==> src/rtl/rng_icdf_sampler_pkg.sv <==
// rng_icdf_sampler_pkg: FSM state encoding and elaboration-time helpers shared by the sampler.
package rng_icdf_sampler_pkg;

    typedef enum logic [2:0] {
        S_FIRST = 3'd0,
        S_EXT   = 3'd1,
        S_LOOK  = 3'd2,
        S_MAC   = 3'd3,
        S_PUSH  = 3'd4
    } state_t;

    function automatic int max2(input int a, input int b);
        if (a > b) begin
            return a;
        end else begin
            return b;
        end
    endfunction

endpackage

==> src/rtl/rng_out_fifo.sv <==
// rng_out_fifo: first-word fall-through sample FIFO, W bits x DEPTH entries (DEPTH a power of 2).
module rng_out_fifo #(
    parameter int W     = 16,
    parameter int DEPTH = 4
) (
    input  logic         clk,
    input  logic         rst,
    input  logic         push,
    input  logic [W-1:0] push_data,
    output logic         full,
    output logic         out_valid,
    input  logic         out_ready,
    output logic [W-1:0] out_data
);
    localparam int PW = $clog2(DEPTH);

    logic [W-1:0] mem_r [DEPTH];
    logic [PW:0]  wr_ptr_r;
    logic [PW:0]  rd_ptr_r;
    logic         empty_s;
    logic         pop_s;

    // The extra pointer bit separates full from empty when the indices match.
    assign empty_s   = (wr_ptr_r == rd_ptr_r);
    assign full      = (wr_ptr_r[PW] != rd_ptr_r[PW]) && (wr_ptr_r[PW-1:0] == rd_ptr_r[PW-1:0]);
    assign pop_s     = out_ready && !empty_s;
    assign out_valid = !empty_s;
    assign out_data  = empty_s ? {W{1'b0}} : mem_r[rd_ptr_r[PW-1:0]];

    // Storage and pointer update.
    always_ff @(posedge clk or posedge rst) begin
        if (rst) begin
            wr_ptr_r <= '0;
            rd_ptr_r <= '0;
            for (int i = 0; i < DEPTH; i++) begin
                mem_r[i] <= '0;
            end
        end else begin
            if (push && !full) begin
                mem_r[wr_ptr_r[PW-1:0]] <= push_data;
                wr_ptr_r                <= wr_ptr_r + {{PW{1'b0}}, 1'b1};
            end
            if (pop_s) begin
                rd_ptr_r <= rd_ptr_r + {{PW{1'b0}}, 1'b1};
            end
        end
    end

endmodule

==> src/rtl/rng_icdf_sampler.sv <==
// rng_icdf_sampler: multi-word octave count, piecewise-linear inverse CDF, buffered output.
// Optional macro RNG_SYMM_EN: negate the sample when the first word's symm bit is set.
module rng_icdf_sampler
    import rng_icdf_sampler_pkg::*;
#(
    parameter int    BX        = 16,
    parameter int    MANT_BW   = 8,
    parameter int    K         = 3,
    parameter int    BY        = 16,
    parameter int    G_OCT     = 10,
    parameter int    D_OCT     = 6,
    parameter int    OUT_DEPTH = 4,
    parameter string C0_FILE   = "c0.mem",
    parameter string C1_FILE   = "c1.mem"
) (
    input  logic          clk,
    input  logic          rst,
    input  logic          in_valid,
    output logic          in_ready,
    input  logic [BX-1:0] in_data,
    output logic          out_valid,
    input  logic          out_ready,
    output logic [BY-1:0] out_data,
    output logic          busy
);
    localparam int EXP_BW    = BX - 2 - MANT_BW;
    localparam int FRAC_BW   = MANT_BW - K;
    localparam int ACC_W     = $clog2(max2(G_OCT, D_OCT) + EXP_BW) + 1;
    localparam int SEC_W     = $clog2(G_OCT + D_OCT + 2);
    localparam int ADDR_W    = SEC_W + K;
    localparam int ROM_DEPTH = (G_OCT + D_OCT + 2) * (2 ** K);
    localparam logic [ACC_W-1:0] G_MAX = ACC_W'(G_OCT);
    localparam logic [ACC_W-1:0] D_MAX = ACC_W'(D_OCT);

    logic [BY-1:0] c0_rom [ROM_DEPTH];
    logic [BY-1:0] c1_rom [ROM_DEPTH];

    function automatic logic [ACC_W-1:0] clz_field(input logic [EXP_BW-1:0] field);
        logic [ACC_W-1:0] count;
        logic             found;
        count = {ACC_W{1'b0}};
        found = 1'b0;
        for (int i = EXP_BW - 1; i >= 0; i--) begin
            if (!found && !field[i]) begin
                count = count + {{(ACC_W-1){1'b0}}, 1'b1};
            end else begin
                found = 1'b1;
            end
        end
        return count;
    endfunction

    state_t               state_r;
    state_t               state_nx_s;
    logic                 part_r;
    logic [MANT_BW-1:0]   mant_r;
    logic [ACC_W-1:0]     acc_r;
    logic [ACC_W-1:0]     max_r;
    logic [ACC_W-1:0]     oct_r;
    logic [BY-1:0]        c0_r;
    logic [BY-1:0]        c1_r;
    logic [BY-1:0]        y_r;
    logic                 symm_s;
    logic                 xfer_s;
    logic                 done_s;
    logic                 push_s;
    logic                 fifo_full_s;
    logic [EXP_BW-1:0]    field_s;
    logic [ACC_W-1:0]     acc_new_s;
    logic [ACC_W-1:0]     max_new_s;
    logic [ACC_W-1:0]     oct_new_s;
    logic [SEC_W-1:0]     section_s;
    logic [ADDR_W-1:0]    addr_s;
    logic [BY+FRAC_BW-1:0] prod_s;
    logic [BY-1:0]        y_s;
    logic [BY-1:0]        sample_s;

    assign in_ready = (state_r == S_FIRST) || (state_r == S_EXT);
    assign busy     = (state_r != S_FIRST);
    assign xfer_s   = in_valid && in_ready;
    assign push_s   = (state_r == S_PUSH) && !fifo_full_s;

    // Octave accumulation: the first word restarts the count, extension words add to it.
    always_comb begin
        field_s = in_data[BX-3:MANT_BW];
        if (state_r == S_FIRST) begin
            acc_new_s = clz_field(field_s);
            max_new_s = in_data[BX-2] ? D_MAX : G_MAX;
        end else begin
            acc_new_s = acc_r + clz_field(field_s);
            max_new_s = max_r;
        end
        done_s = (field_s != {EXP_BW{1'b0}}) || (acc_new_s >= max_new_s);
        if (acc_new_s >= max_new_s) begin
            oct_new_s = max_new_s;
        end else begin
            oct_new_s = acc_new_s;
        end
    end

    // ROM address: part=1 sections sit after the G_OCT+1 part=0 sections.
    always_comb begin
        if (part_r) begin
            section_s = SEC_W'(G_OCT + 1) + SEC_W'(oct_r);
        end else begin
            section_s = SEC_W'(oct_r);
        end
        addr_s = {section_s, mant_r[MANT_BW-1 -: K]};
    end

    // Linear segment evaluation with a full-width product before the shift.
    always_comb begin
        prod_s = {{FRAC_BW{1'b0}}, c1_r} * {{BY{1'b0}}, mant_r[FRAC_BW-1:0]};
        y_s    = c0_r + prod_s[BY+FRAC_BW-1:FRAC_BW];
        if (symm_s) begin
            sample_s = ~y_s + {{(BY-1){1'b0}}, 1'b1};
        end else begin
            sample_s = y_s;
        end
    end

`ifdef RNG_SYMM_EN
    logic symm_r;

    // Sign of the sample comes from the first word of each sample.
    always_ff @(posedge clk or posedge rst) begin
        if (rst) begin
            symm_r <= 1'b0;
        end else if (xfer_s && (state_r == S_FIRST)) begin
            symm_r <= in_data[BX-1];
        end
    end

    assign symm_s = symm_r;
`else
    logic unused_symm_s;

    assign unused_symm_s = in_data[BX-1];
    assign symm_s        = 1'b0;
`endif

    // Next-state decode.
    always_comb begin
        state_nx_s = state_r;
        case (state_r)
            S_FIRST, S_EXT: begin
                if (xfer_s && done_s) begin
                    state_nx_s = S_LOOK;
                end else if (xfer_s) begin
                    state_nx_s = S_EXT;
                end else begin
                    state_nx_s = state_r;
                end
            end
            S_LOOK:  state_nx_s = S_MAC;
            S_MAC:   state_nx_s = S_PUSH;
            S_PUSH: begin
                if (!fifo_full_s) begin
                    state_nx_s = S_FIRST;
                end else begin
                    state_nx_s = S_PUSH;
                end
            end
            default: state_nx_s = S_FIRST;
        endcase
    end

    // State, sample context, ROM read and result registers.
    always_ff @(posedge clk or posedge rst) begin
        if (rst) begin
            state_r <= S_FIRST;
            part_r  <= 1'b0;
            mant_r  <= '0;
            acc_r   <= '0;
            max_r   <= '0;
            oct_r   <= '0;
            c0_r    <= '0;
            c1_r    <= '0;
            y_r     <= '0;
        end else begin
            state_r <= state_nx_s;
            if (xfer_s) begin
                acc_r <= acc_new_s;
                oct_r <= oct_new_s;
                if (state_r == S_FIRST) begin
                    part_r <= in_data[BX-2];
                    mant_r <= in_data[MANT_BW-1:0];
                    max_r  <= max_new_s;
                end
            end
            if (state_r == S_LOOK) begin
                c0_r <= c0_rom[addr_s];
                c1_r <= c1_rom[addr_s];
            end
            if (state_r == S_MAC) begin
                y_r <= sample_s;
            end
        end
    end

    rng_out_fifo #(
        .W     (BY),
        .DEPTH (OUT_DEPTH)
    ) u_out_fifo (
        .clk       (clk),
        .rst       (rst),
        .push      (push_s),
        .push_data (y_r),
        .full      (fifo_full_s),
        .out_valid (out_valid),
        .out_ready (out_ready),
        .out_data  (out_data)
    );

endmodule

==> config.mk <==
export PLATFORM = asap7
export DESIGN_NAME = rng_icdf_sampler
export DESIGN_NICKNAME = d
export VERILOG_FILES = /design/src/rtl/rng_icdf_sampler_pkg.sv /design/src/rtl/rng_out_fifo.sv /design/src/rtl/rng_icdf_sampler.sv
export SDC_FILE = /design/constraint.sdc
export NUM_CORES = 1
export LEC_CHECK = 0
export ABC_AREA = 1
export CAP_MARGIN = 30
export CORE_UTILIZATION = 51
export CORNER = TC
export CTS_BUF_LIST = BUFx4_ASAP7_75t_R BUFx8_ASAP7_75t_R BUFx16f_ASAP7_75t_R
export DETAILED_ROUTE_END_ITERATION = 10
export DONT_BUFFER_PORTS = 1
export PLACE_DENSITY = 0.75
export SLEW_MARGIN = 15
export SYNTH_ARGS = -nofsm -noshare
export SYNTH_HDL_FRONTEND = slang
export SYNTH_MEMORY_MAX_BITS = 65536
export SYNTH_SLANG_ARGS = --single-unit
==> constraint.sdc <==
# times in ps, capacitances in fF
create_clock -name clk -period 390 [get_ports clk]
set_input_delay 19.5 -clock clk [delete_from_list [all_inputs] [get_ports clk]]
set_output_delay 19.5 -clock clk [all_outputs]
set_load 2 [all_outputs]
==> impl_metrics.env, run 1 <==
export IMPL_final_hold_violation_count=0
export IMPL_grt_util_m3=0.125
export IMPL_layout_nets=221
export IMPL_yosysSeqAreaShare=0.326
export IMPL_drt_first_pass_iters=2
export IMPL_crit_path_end_kind="register"
export IMPL_fillers=224
export IMPL_critPathRequiredTime_ps=426
export IMPL_synth_top_cells_by_count="INVx1, NOR2x1, DFFASRHQNx1"
export IMPL_finalSetupViolCount=0
export IMPL_path_class="register to register"
export IMPL_grt_pass1_wl_microns=587
export IMPL_clk_latency_ps=52
export IMPL_pwr_share_clk=0.084
export IMPL_ys_ff_latch=19
export IMPL_worstPathMaxFanout=3
export IMPL_fin_skew_ps=2.95
export IMPL_fin_crit_sh=0.868
export IMPL_drt_vias_per_instance=5.55
export IMPL_clk_pin_slew_ps=23
export IMPL_post_dp_hpwl_microns=283
export IMPL_h_tree_depth=1
export IMPL_grt_setup_unrepaired="false"
export IMPL_num_io_pins=39
export IMPL_grt_max_degree=20
export IMPL_ys_types=25
export IMPL_wl_m4_microns=27
export IMPL_power_switching_share=0.462
export IMPL_fmaxAchievable_mhz=2950
export IMPL_port_buffers=0
export IMPL_min_period_ps=339
export IMPL_pwr_share_comb=0.635
export IMPL_clockBufferDepth=2
export IMPL_detail_route_antenna_nets=0
export IMPL_antenna_diode_count=0
export IMPL_synthFlopType="DFFASRHQNx1"
export IMPL_p_sw_mw=0.183
export IMPL_synthDominantCellAreaShare=0.326
export IMPL_power_density_mw_per_mm2=16300
export IMPL_grt_overflow=0
export IMPL_tns_ps=0
export IMPL_avgSynthCellArea_sq_um=0.126
export IMPL_drv_cap=0
export IMPL_num_vias=1370
export IMPL_grt_pass1_vias=1412
export IMPL_place_area_sq_um=23.6
export IMPL_p_leak_nw=14.5
export IMPL_drv_slew=0
export IMPL_startpoint_type="register"
export IMPL_intPower_mw=0.213
export IMPL_cts_repair_resized=0
export IMPL_gr_max_usage_layer="M3"
export IMPL_post_place_ws_ps=35.8
export IMPL_power_frac_seq=0.282
export IMPL_synth_area_leaders="DFFASRHQNx1, XOR2x2, NOR2x1"
export IMPL_yosysWarnings=3
export IMPL_routedWlPerCell_microns=1.37
export IMPL_grt_usage=0.0609
export IMPL_ir_drop_mv=3.39
export IMPL_final_cell_area_sq_um=24.3
export IMPL_grtUsagem2=0.118
export IMPL_cts_buffers=3
export IMPL_wl_m3_microns=170
export IMPL_die_area_sq_um=73.6
export IMPL_cts_root_buffer="BUFx4"
export IMPL_cts_sinks=19
export IMPL_drtIter0Drc=22
export IMPL_syn_to_final_growth_pct=9.83
export IMPL_relSlewSlack=0.506
export IMPL_coreArea_sq_um=42.3
export IMPL_finalWorstSetupSlack_ps=51.4
export IMPL_multi_input_area_sq_um=12.1
export IMPL_die_h_microns=8.58
export IMPL_cts_tree="built"
export IMPL_synth_area_sq_um=22.1
export IMPL_power_total_mw=0.395
export IMPL_gp_congestion=0.506
export IMPL_layout_drive_gt1_share=0.206
export IMPL_grtUsagem4=0.0197
export IMPL_synth_most_common_cell="INVx1"
export IMPL_yosysTopAreaCell="DFFASRHQNx1"
export IMPL_num_rows=24
export IMPL_tightest_slew_ps=158
export IMPL_die_w_microns=8.58
export IMPL_min_path_type="input pin to register"
export IMPL_m2_length_microns=118
export IMPL_run_status="finished, final reports clean"
export IMPL_seq_area_sq_um=7.20
export IMPL_crit_arrival_ps=375
export IMPL_syn_instance_count=176
export IMPL_async_flop_share=1.00
export IMPL_initial_utilization=0.522
export IMPL_drcViolationCount=0
export IMPL_routed_wl_microns=339
==> repair_timing <==
item	CTS	global route
hold buffers	4	0
setup buffers	0	0
endpoints found under the hold margin	26	0
==> kinds of logic after synthesis <==
| family | after synthesis | share of synthesized area |
|---|---|---|
| AO/OA/AOI/OAI | 41 | 0.205 |
| flip-flops | 19 | 0.326 |
| adder cells (fa/ha/maj) | 1 | 0.00924 |
| buffers and inverters | 45 | 0.121 |
| other | 2 | 0.00396 |
| AND/OR/NAND/NOR | 55 | 0.241 |
| XOR/XNOR | 13 | 0.0944 |
==> flip-flops by register name, indices dropped and copies added, names as in the netlist <==
signal               flops
acc_r                    5
max_r                    5
state_r                  3
u_out_fifo.rd_ptr_r      3
u_out_fifo.wr_ptr_r      3
==> critical path: stages (launching register included) <==
cell         delay, ps
DFFASRHQNx1         74
NOR2x2              27
FAx1                48
INVx1               20
NOR2x1              21
OAI21x1             22
OAI21x1             18
NAND2x1             17
OAI21x1             15
OAI21x1             12
NAND2x2             14
NAND2x1             12
AO21x2              21
==> cell usage in the layout (no fill, tap or decap), types with 2 or more instances in the layout <==
cell          n
BUFx4         3
OAI21x1      13
DFFASRHQNx1  19
INVx1        23
BUFx2         4
BUFx3         2
NAND3x1       3
OA21x2        3
TIEHIx1      19
AO21x1        8
AND3x1        6
NOR2x1       20
NAND2x1      14
NOR2x2        3
NAND2x2       2
AOI21x1      14
XNOR2x2       2
XOR2x2       11
TIELOx1      16
AND2x2        7
==> power by group through the flow <==
| stage | Combinational (mW) | Clock [mW] | Sequential (mW) |
|---|---|---|---|
| global route | 0.264 | 0.0350 | 0.113 |
| global placement | 0.247 | 0 | 0.112 |
| CTS | 0.252 | 0.0332 | 0.111 |
| detailed placement | 0.251 | 0 | 0.113 |
| finish | 0.251 | 0.0330 | 0.111 |
| floorplan | 0.240 | 0 | 0.111 |
==> final cells by class <==
class                   instances  share of cell area
clock buffers                   3              0.0126
repair buffers                  6              0.0192
tie cells                      35              0.0631
inverters                      25              0.0481
clock inverters                 1             0.00240
multi-input cells             110               0.500
flip-flops and latches         19               0.297
well taps                      48              0.0577
==> layer usage <==
layer / part of all wire / vias to the layer above
M5: 0.065 / 0
M2: 0.35 / 743
M4: 0.080 / 20
M3: 0.50 / 64
M1: - / 543
M6: 0 / 0
M7: 0 / -
==> stage by stage <==
step                      instances  hold slack, ps   util
after floorplan                 209            36.4      -
after global placement          239            37.4  0.558
after detailed placement        239            39.3  0.558
after CTS                       247            1.25  0.573
after global routing            247            1.79  0.573
final                           247           0.237  0.573
==> final timing paths <==
| kind | slack, ps | startpoint | to | cells after the start |
|---|---|---|---|---|
| setup reg to reg | 51 | acc_r[0] | state_r[1] | 12 |
| min in group asynchronous | 2 | rst | u_out_fifo.wr_ptr_r[2] | 2 |
| hold reg to reg | 60 | max_r[3] | max_r[3] | 1 |
| setup / recovery | 51 | acc_r[0] | state_r[1] | 12 |
| hold / removal | 0.2 | in_valid | state_r[0] | 4 |
| max in group asynchronous | 358 | rst | acc_r[4] | 2 |
Note: power is estimated with default switching activity, not from simulation.
==> inputs of run 2 (changes only) <==
CTS_BUF_LIST = BUFx16f_ASAP7_75t_R   (was BUFx4_ASAP7_75t_R BUFx8_ASAP7_75t_R BUFx16f_ASAP7_75t_R)
==> run 2 against run 1 <==
Utilization rose by 1.0 points. Final cell count fell by 1.2%. Hold slack improved by 3.2 ps. Flip-flop and latch count did not move. Global-route usage barely moved. Total power rose by 11%.
==> impl_metrics.env, run 2 (synthesis gave the netlist of run 1 again) <==
export IMPL_run_status="finished, final reports clean"
export IMPL_grt_overflow=0
export IMPL_reg2reg_to="state_r[1]"
export IMPL_wl_m3_microns=165
export IMPL_layout_cells_most_common_list="INVx1, NOR2x1, DFFASRHQNx1, TIEHIx1, TIELOx1"
export IMPL_cp_top_family="compound AO/OA/AOI/OAI gates"
export IMPL_grt_usage=0.0607
export IMPL_initial_utilization=0.522
export IMPL_syn_to_final_growth_pct=11.8
export IMPL_grt_pass1_wl_microns=580
export IMPL_fmaxAchievable_mhz=2950
export IMPL_final_cell_area_sq_um=24.7
export IMPL_cts_setup_buffers=0
export IMPL_crit_arrival_ps=358
export IMPL_wl_m4_microns=27
export IMPL_ir_drop_mv=4.54
export IMPL_crit_path_end_kind="register"
export IMPL_cts_tree="built"
export IMPL_grt_setup_unrepaired="false"
export IMPL_clk_pin_slew_ps=10
export IMPL_grt_util_m3=0.123
export IMPL_grt_pass1_vias=1398
export IMPL_grtUsagem4=0.0197
export IMPL_clk_latency_ps=36
export IMPL_reg2reg_slack_ps=51
export IMPL_antenna_diode_count=0
export IMPL_hold_slack_ps=3.44
export IMPL_detail_route_antenna_nets=0
export IMPL_die_h_microns=8.58
export IMPL_tightest_slew_ps=158
export IMPL_h_tree_depth=1
export IMPL_fillers=216
export IMPL_postCtsHoldBufs=1
export IMPL_fin_crit_sh=0.868
export IMPL_cp_slowest_cell="DFFASRHQNx1"
export IMPL_die_area_sq_um=73.6
export IMPL_drv_slew=0
export IMPL_layout_commonest_cell="INVx1"
export IMPL_grt_max_degree=20
export IMPL_reg_top3="acc_r x5, max_r x5"
export IMPL_cts_buffers=3
export IMPL_critPathRequiredTime_ps=409
export IMPL_routed_wl_microns=334
export IMPL_power_density_mw_per_mm2=17800
export IMPL_path_class="register to register"
export IMPL_final_cells=244
export IMPL_p_leak_nw=15.5
export IMPL_layout_nets=218
export IMPL_r2r_start="acc_r[1]"
export IMPL_post_dp_hpwl_microns=283
export IMPL_drcViolationCount=0
export IMPL_relSlewSlack=0.508
export IMPL_cts_sinks=19
export IMPL_crit_chain="INVx1, FAx1, INVx1, NOR2x1, OAI21x1, OAI21x1, NAND2x1, OAI21x1, OAI21x1, NAND2x2, NAND2x1, AO21x2"
export IMPL_cts_root_buffer="BUFx16f"
export IMPL_min_period_ps=339
export IMPL_critical_path_most_common_cell="OAI21x1"
export IMPL_num_vias=1347
export IMPL_r2r_cells=12
export IMPL_drtIter0Drc=26
export IMPL_drv_cap=0
export IMPL_drt_first_pass_iters=2
export IMPL_min_path_type="input pin to asynchronous set/reset pin"
export IMPL_critical_path_buf_inv_count=2
export IMPL_tns_ps=0
export IMPL_die_w_microns=8.58
export IMPL_gp_congestion=0.506
export IMPL_startpoint_type="register"
export IMPL_drt_vias_per_instance=5.52
export IMPL_num_io_pins=39
export IMPL_num_rows=24
export IMPL_crit_path_max_incr_delay_ps=59
export IMPL_placed_cells=239
export IMPL_port_buffers=0
export IMPL_cts_repair_resized=0
export IMPL_grtUsagem2=0.115
export IMPL_clockBufferDepth=2
export IMPL_place_area_sq_um=23.6
export IMPL_final_hold_violation_count=0
export IMPL_final_util=0.583
export IMPL_worstPathMaxFanout=5
export IMPL_m2_length_microns=115
export IMPL_finalSetupViolCount=0
export IMPL_fin_skew_ps=1.49
export IMPL_layout_drive_gt1_share=0.194
export IMPL_routedWlPerCell_microns=1.37
export IMPL_coreArea_sq_um=42.3
export IMPL_gr_max_usage_layer="M3"
[run 2: area by class of cell]
type / count / area [sq um] / share of cell area
tap: 48 / 1.40 / 0.0567
clock inverter: 1 / 0.0583 / 0.00236
tie: 35 / 1.53 / 0.0620
multi-input combinational: 110 / 12.1 / 0.491
sequential: 19 / 7.20 / 0.292
clock buffer: 3 / 0.962 / 0.0390
inverter: 25 / 1.17 / 0.0472
timing repair buffer: 3 / 0.248 / 0.0100
[run 2: report_power, final]
group | switching (mW) | leakage, nW | internal, mW
logic | 0.140 | 10.7 | 0.111
clock network | 0.0228 | 1.59 | 0.0539
registers | 0.0239 | 3.24 | 0.0879
total | 0.187 | 15.5 | 0.252
[run 2: how the worst max path moves through the flow]
stage | slack, ps | to | from | depth (start not counted)
after floorplan | 56 | state_r[0] | acc_r[1] | 11
after global placement | 42 | state_r[1] | in_data[11] | 15
after detailed placement | 36 | state_r[1] | in_data[11] | 15
after CTS | 50 | state_r[1] | acc_r[1] | 12
after global routing | 33 | state_r[1] | acc_r[1] | 12
final | 51 | state_r[1] | acc_r[1] | 12
[run 2: metal layers]
| layer | vias to the layer above | part of all wire |
|---|---|---|
| M2 | 730 | 0.34 |
| M7 | - | 0 |
| M1 | 537 | - |
| M5 | 0 | 0.075 |
| M3 | 59 | 0.49 |
| M6 | 0 | 0 |
| M4 | 21 | 0.081 |
[run 2: stage by stage]
stage,power (mW),worst slack [ps]
4_1_cts,0.441,49.8
2_1_floorplan,0.351,56.0
3_5_place_dp,0.364,35.8
5_1_grt,0.456,33.2
3_3_place_gp,0.359,41.8
6_report,0.439,51.4
[run 2: worst register-to-register path, stage delays in order, from the launching register on]
cell         delay, ps
DFFASRHQNx1         59
INVx1               37
FAx1                53
INVx1               20
NOR2x1              21
OAI21x1             22
OAI21x1             18
NAND2x1             17
OAI21x1             15
OAI21x1             12
NAND2x2             14
NAND2x1             13
AO21x2              22
==> inputs of run 3 (changes only) <==
CORE_UTILIZATION = 35   (was 51)
PLACE_DENSITY = 0.57   (was 0.75)
==> run 3 against run 2 <==
First-iteration DRC count shrank 23%. Maximum frequency grew 0.26%. Total power grew 0.10%. Final cell count grew 4.1%. Largest power group unchanged.
==> impl_metrics.env, run 3 (synthesis gave the netlist of run 1 again) <==
export IMPL_run_status="finished, final reports clean"
export IMPL_crit_path_end_kind="register"
export IMPL_clk_latency_ps=36
export IMPL_grt_max_degree=20
export IMPL_wl_m4_microns=22
export IMPL_syn_to_final_growth_pct=13.1
export IMPL_critPathRequiredTime_ps=408
export IMPL_pwr_share_clk=0.177
export IMPL_min_period_ps=338
export IMPL_power_total_mw=0.440
export IMPL_critical_path_most_common_cell="OAI21x1"
export IMPL_path_class="register to register"
export IMPL_reg_top3="acc_r x5, max_r x5"
export IMPL_tns_ps=0
export IMPL_fillers=325
export IMPL_drv_cap=0
export IMPL_port_buffers=0
export IMPL_power_density_mw_per_mm2=17600
export IMPL_power_switching_share=0.426
export IMPL_relSlewSlack=0.488
export IMPL_detail_route_antenna_nets=0
export IMPL_drt_first_pass_iters=4
export IMPL_num_io_pins=39
export IMPL_tightest_slew_ps=164
export IMPL_layout_drive_gt1_share=0.194
export IMPL_drt_vias_per_instance=5.33
export IMPL_initial_utilization=0.358
export IMPL_h_tree_depth=1
export IMPL_cts_tree="built"
export IMPL_r2r_start="acc_r[1]"
export IMPL_grt_usage=0.0452
export IMPL_cts_repair_resized=0
export IMPL_layout_commonest_cell="INVx1"
export IMPL_die_h_microns=9.94
export IMPL_crit_arrival_ps=356
export IMPL_die_area_sq_um=98.9
export IMPL_startpoint="acc_r[1]"
export IMPL_power_frac_seq=0.258
export IMPL_wl_m3_microns=173
export IMPL_layout_cells_most_common_list="INVx1, NOR2x1, DFFASRHQNx1, TIEHIx1, TIELOx1"
export IMPL_postCtsHoldBufs=1
export IMPL_num_rows=29
export IMPL_crit_chain="INVx1, FAx1, INVx1, NOR2x1, OAI21x1, OAI21x1, NAND2x1, OAI21x1, OAI21x1, NAND2x2, NAND2x1, AO21x2"
export IMPL_die_w_microns=9.94
export IMPL_final_cells=254
export IMPL_m2_length_microns=122
export IMPL_grt_pass1_vias=1337
export IMPL_worstPathMaxFanout=4
export IMPL_grt_overflow=0
export IMPL_layout_nets=218
export IMPL_finalSetupViolCount=0
export IMPL_p_sw_mw=0.187
export IMPL_drtIter0Drc=20
export IMPL_reg2reg_slack_ps=52
export IMPL_min_path_type="input pin to register"
export IMPL_grt_setup_unrepaired="false"
export IMPL_fin_skew_ps=1.75
export IMPL_final_hold_violation_count=0
export IMPL_routed_wl_microns=340
export IMPL_post_dp_hpwl_microns=275
export IMPL_intPower_mw=0.252
export IMPL_critical_path_buf_inv_count=2
export IMPL_grt_pass1_wl_microns=577
export IMPL_cp_top_family="compound AO/OA/AOI/OAI gates"
export IMPL_startpoint_type="register"
export IMPL_cts_buffers=3
export IMPL_antenna_diode_count=0
export IMPL_drcViolationCount=0
export IMPL_hold_slack_ps=4.22
export IMPL_num_vias=1355
export IMPL_gp_congestion=0.519
export IMPL_drv_slew=0
export IMPL_crit_path_max_incr_delay_ps=74
export IMPL_clockBufferDepth=2
export IMPL_fin_crit_sh=0.866
export IMPL_routedWlPerCell_microns=1.34
export IMPL_pwr_share_comb=0.565
export IMPL_fmaxAchievable_mhz=2960
export IMPL_cts_sinks=19
export IMPL_coreArea_sq_um=61.7
export IMPL_hp_start="in_valid"
export IMPL_cts_setup_buffers=0
export IMPL_cp_slowest_cell="DFFASRHQNx1"
export IMPL_clk_pin_slew_ps=10
export IMPL_placed_cells=249
export IMPL_cts_root_buffer="BUFx16f"
export IMPL_ir_drop_mv=3.40
export IMPL_p_leak_nw=15.5
## run 3: cell counts in the layout (fill, tap and decap cells not counted)
No cell type changed its count.
## run 3: stage by stage
stage	util	cell area [sq um]	setup slack (ps)
after detailed placement	0.387	23.9	39.5
after floorplan	-	23.5	56.0
final	0.405	25.0	52.3
after global routing	0.405	25.0	32.1
after global placement	0.387	23.9	38.1
after CTS	0.405	25.0	49.3
## run 3: path summary, 6_finish.rpt
| path | endpoint | cells after the start |
|---|---|---|
| max | state_r[1] | 12 |
| min | max_r[2] | 2 |
| max reg2reg | state_r[1] | 12 |
| min reg2reg | max_r[0] | 1 |
| max in group asynchronous | acc_r[0] | 1 |
| min in group asynchronous | state_r[1] | 1 |
## run 3: layer usage
layer,global-route usage,share of wire,vias to the layer above
M2,0.0887,0.36,734
M4,0.0157,0.065,24
M6,0,0,0
M5,0.0216,0.062,0
M7,0,0,-
M1,-,-,537
M3,0.0943,0.51,60
## run 3: layout make-up
| type | count | area, sq um | area share |
|---|---|---|---|
| tap | 58 | 1.69 | 0.0677 |
| sequential | 19 | 7.20 | 0.288 |
| tie | 35 | 1.53 | 0.0613 |
| multi-input combinational | 110 | 12.1 | 0.485 |
| clock buffer | 3 | 0.962 | 0.0385 |
| inverter | 25 | 1.17 | 0.0467 |
| timing repair buffer | 3 | 0.248 | 0.00992 |
| clock inverter | 1 | 0.0583 | 0.00233 |
## run 3: power by group through the flow
stage          combinational, mW  sequential [mW]  clock (mW)
2_1_floorplan              0.240            0.111           0
3_3_place_gp               0.249            0.115           0
3_5_place_dp               0.250            0.115           0
4_1_cts                    0.250            0.114      0.0784
5_1_grt                    0.262            0.116      0.0798
6_report                   0.249            0.113      0.0778
## run 3: worst register-to-register path: stages, from the launching register on
cell and delay [ps]:
DFFASRHQNx1 74, INVx1 29, FAx1 45, INVx1 19
NOR2x1 20, OAI21x1 23, OAI21x1 18, NAND2x1 17
OAI21x1 15, OAI21x1 13, NAND2x2 13, NAND2x1 12
AO21x2 22
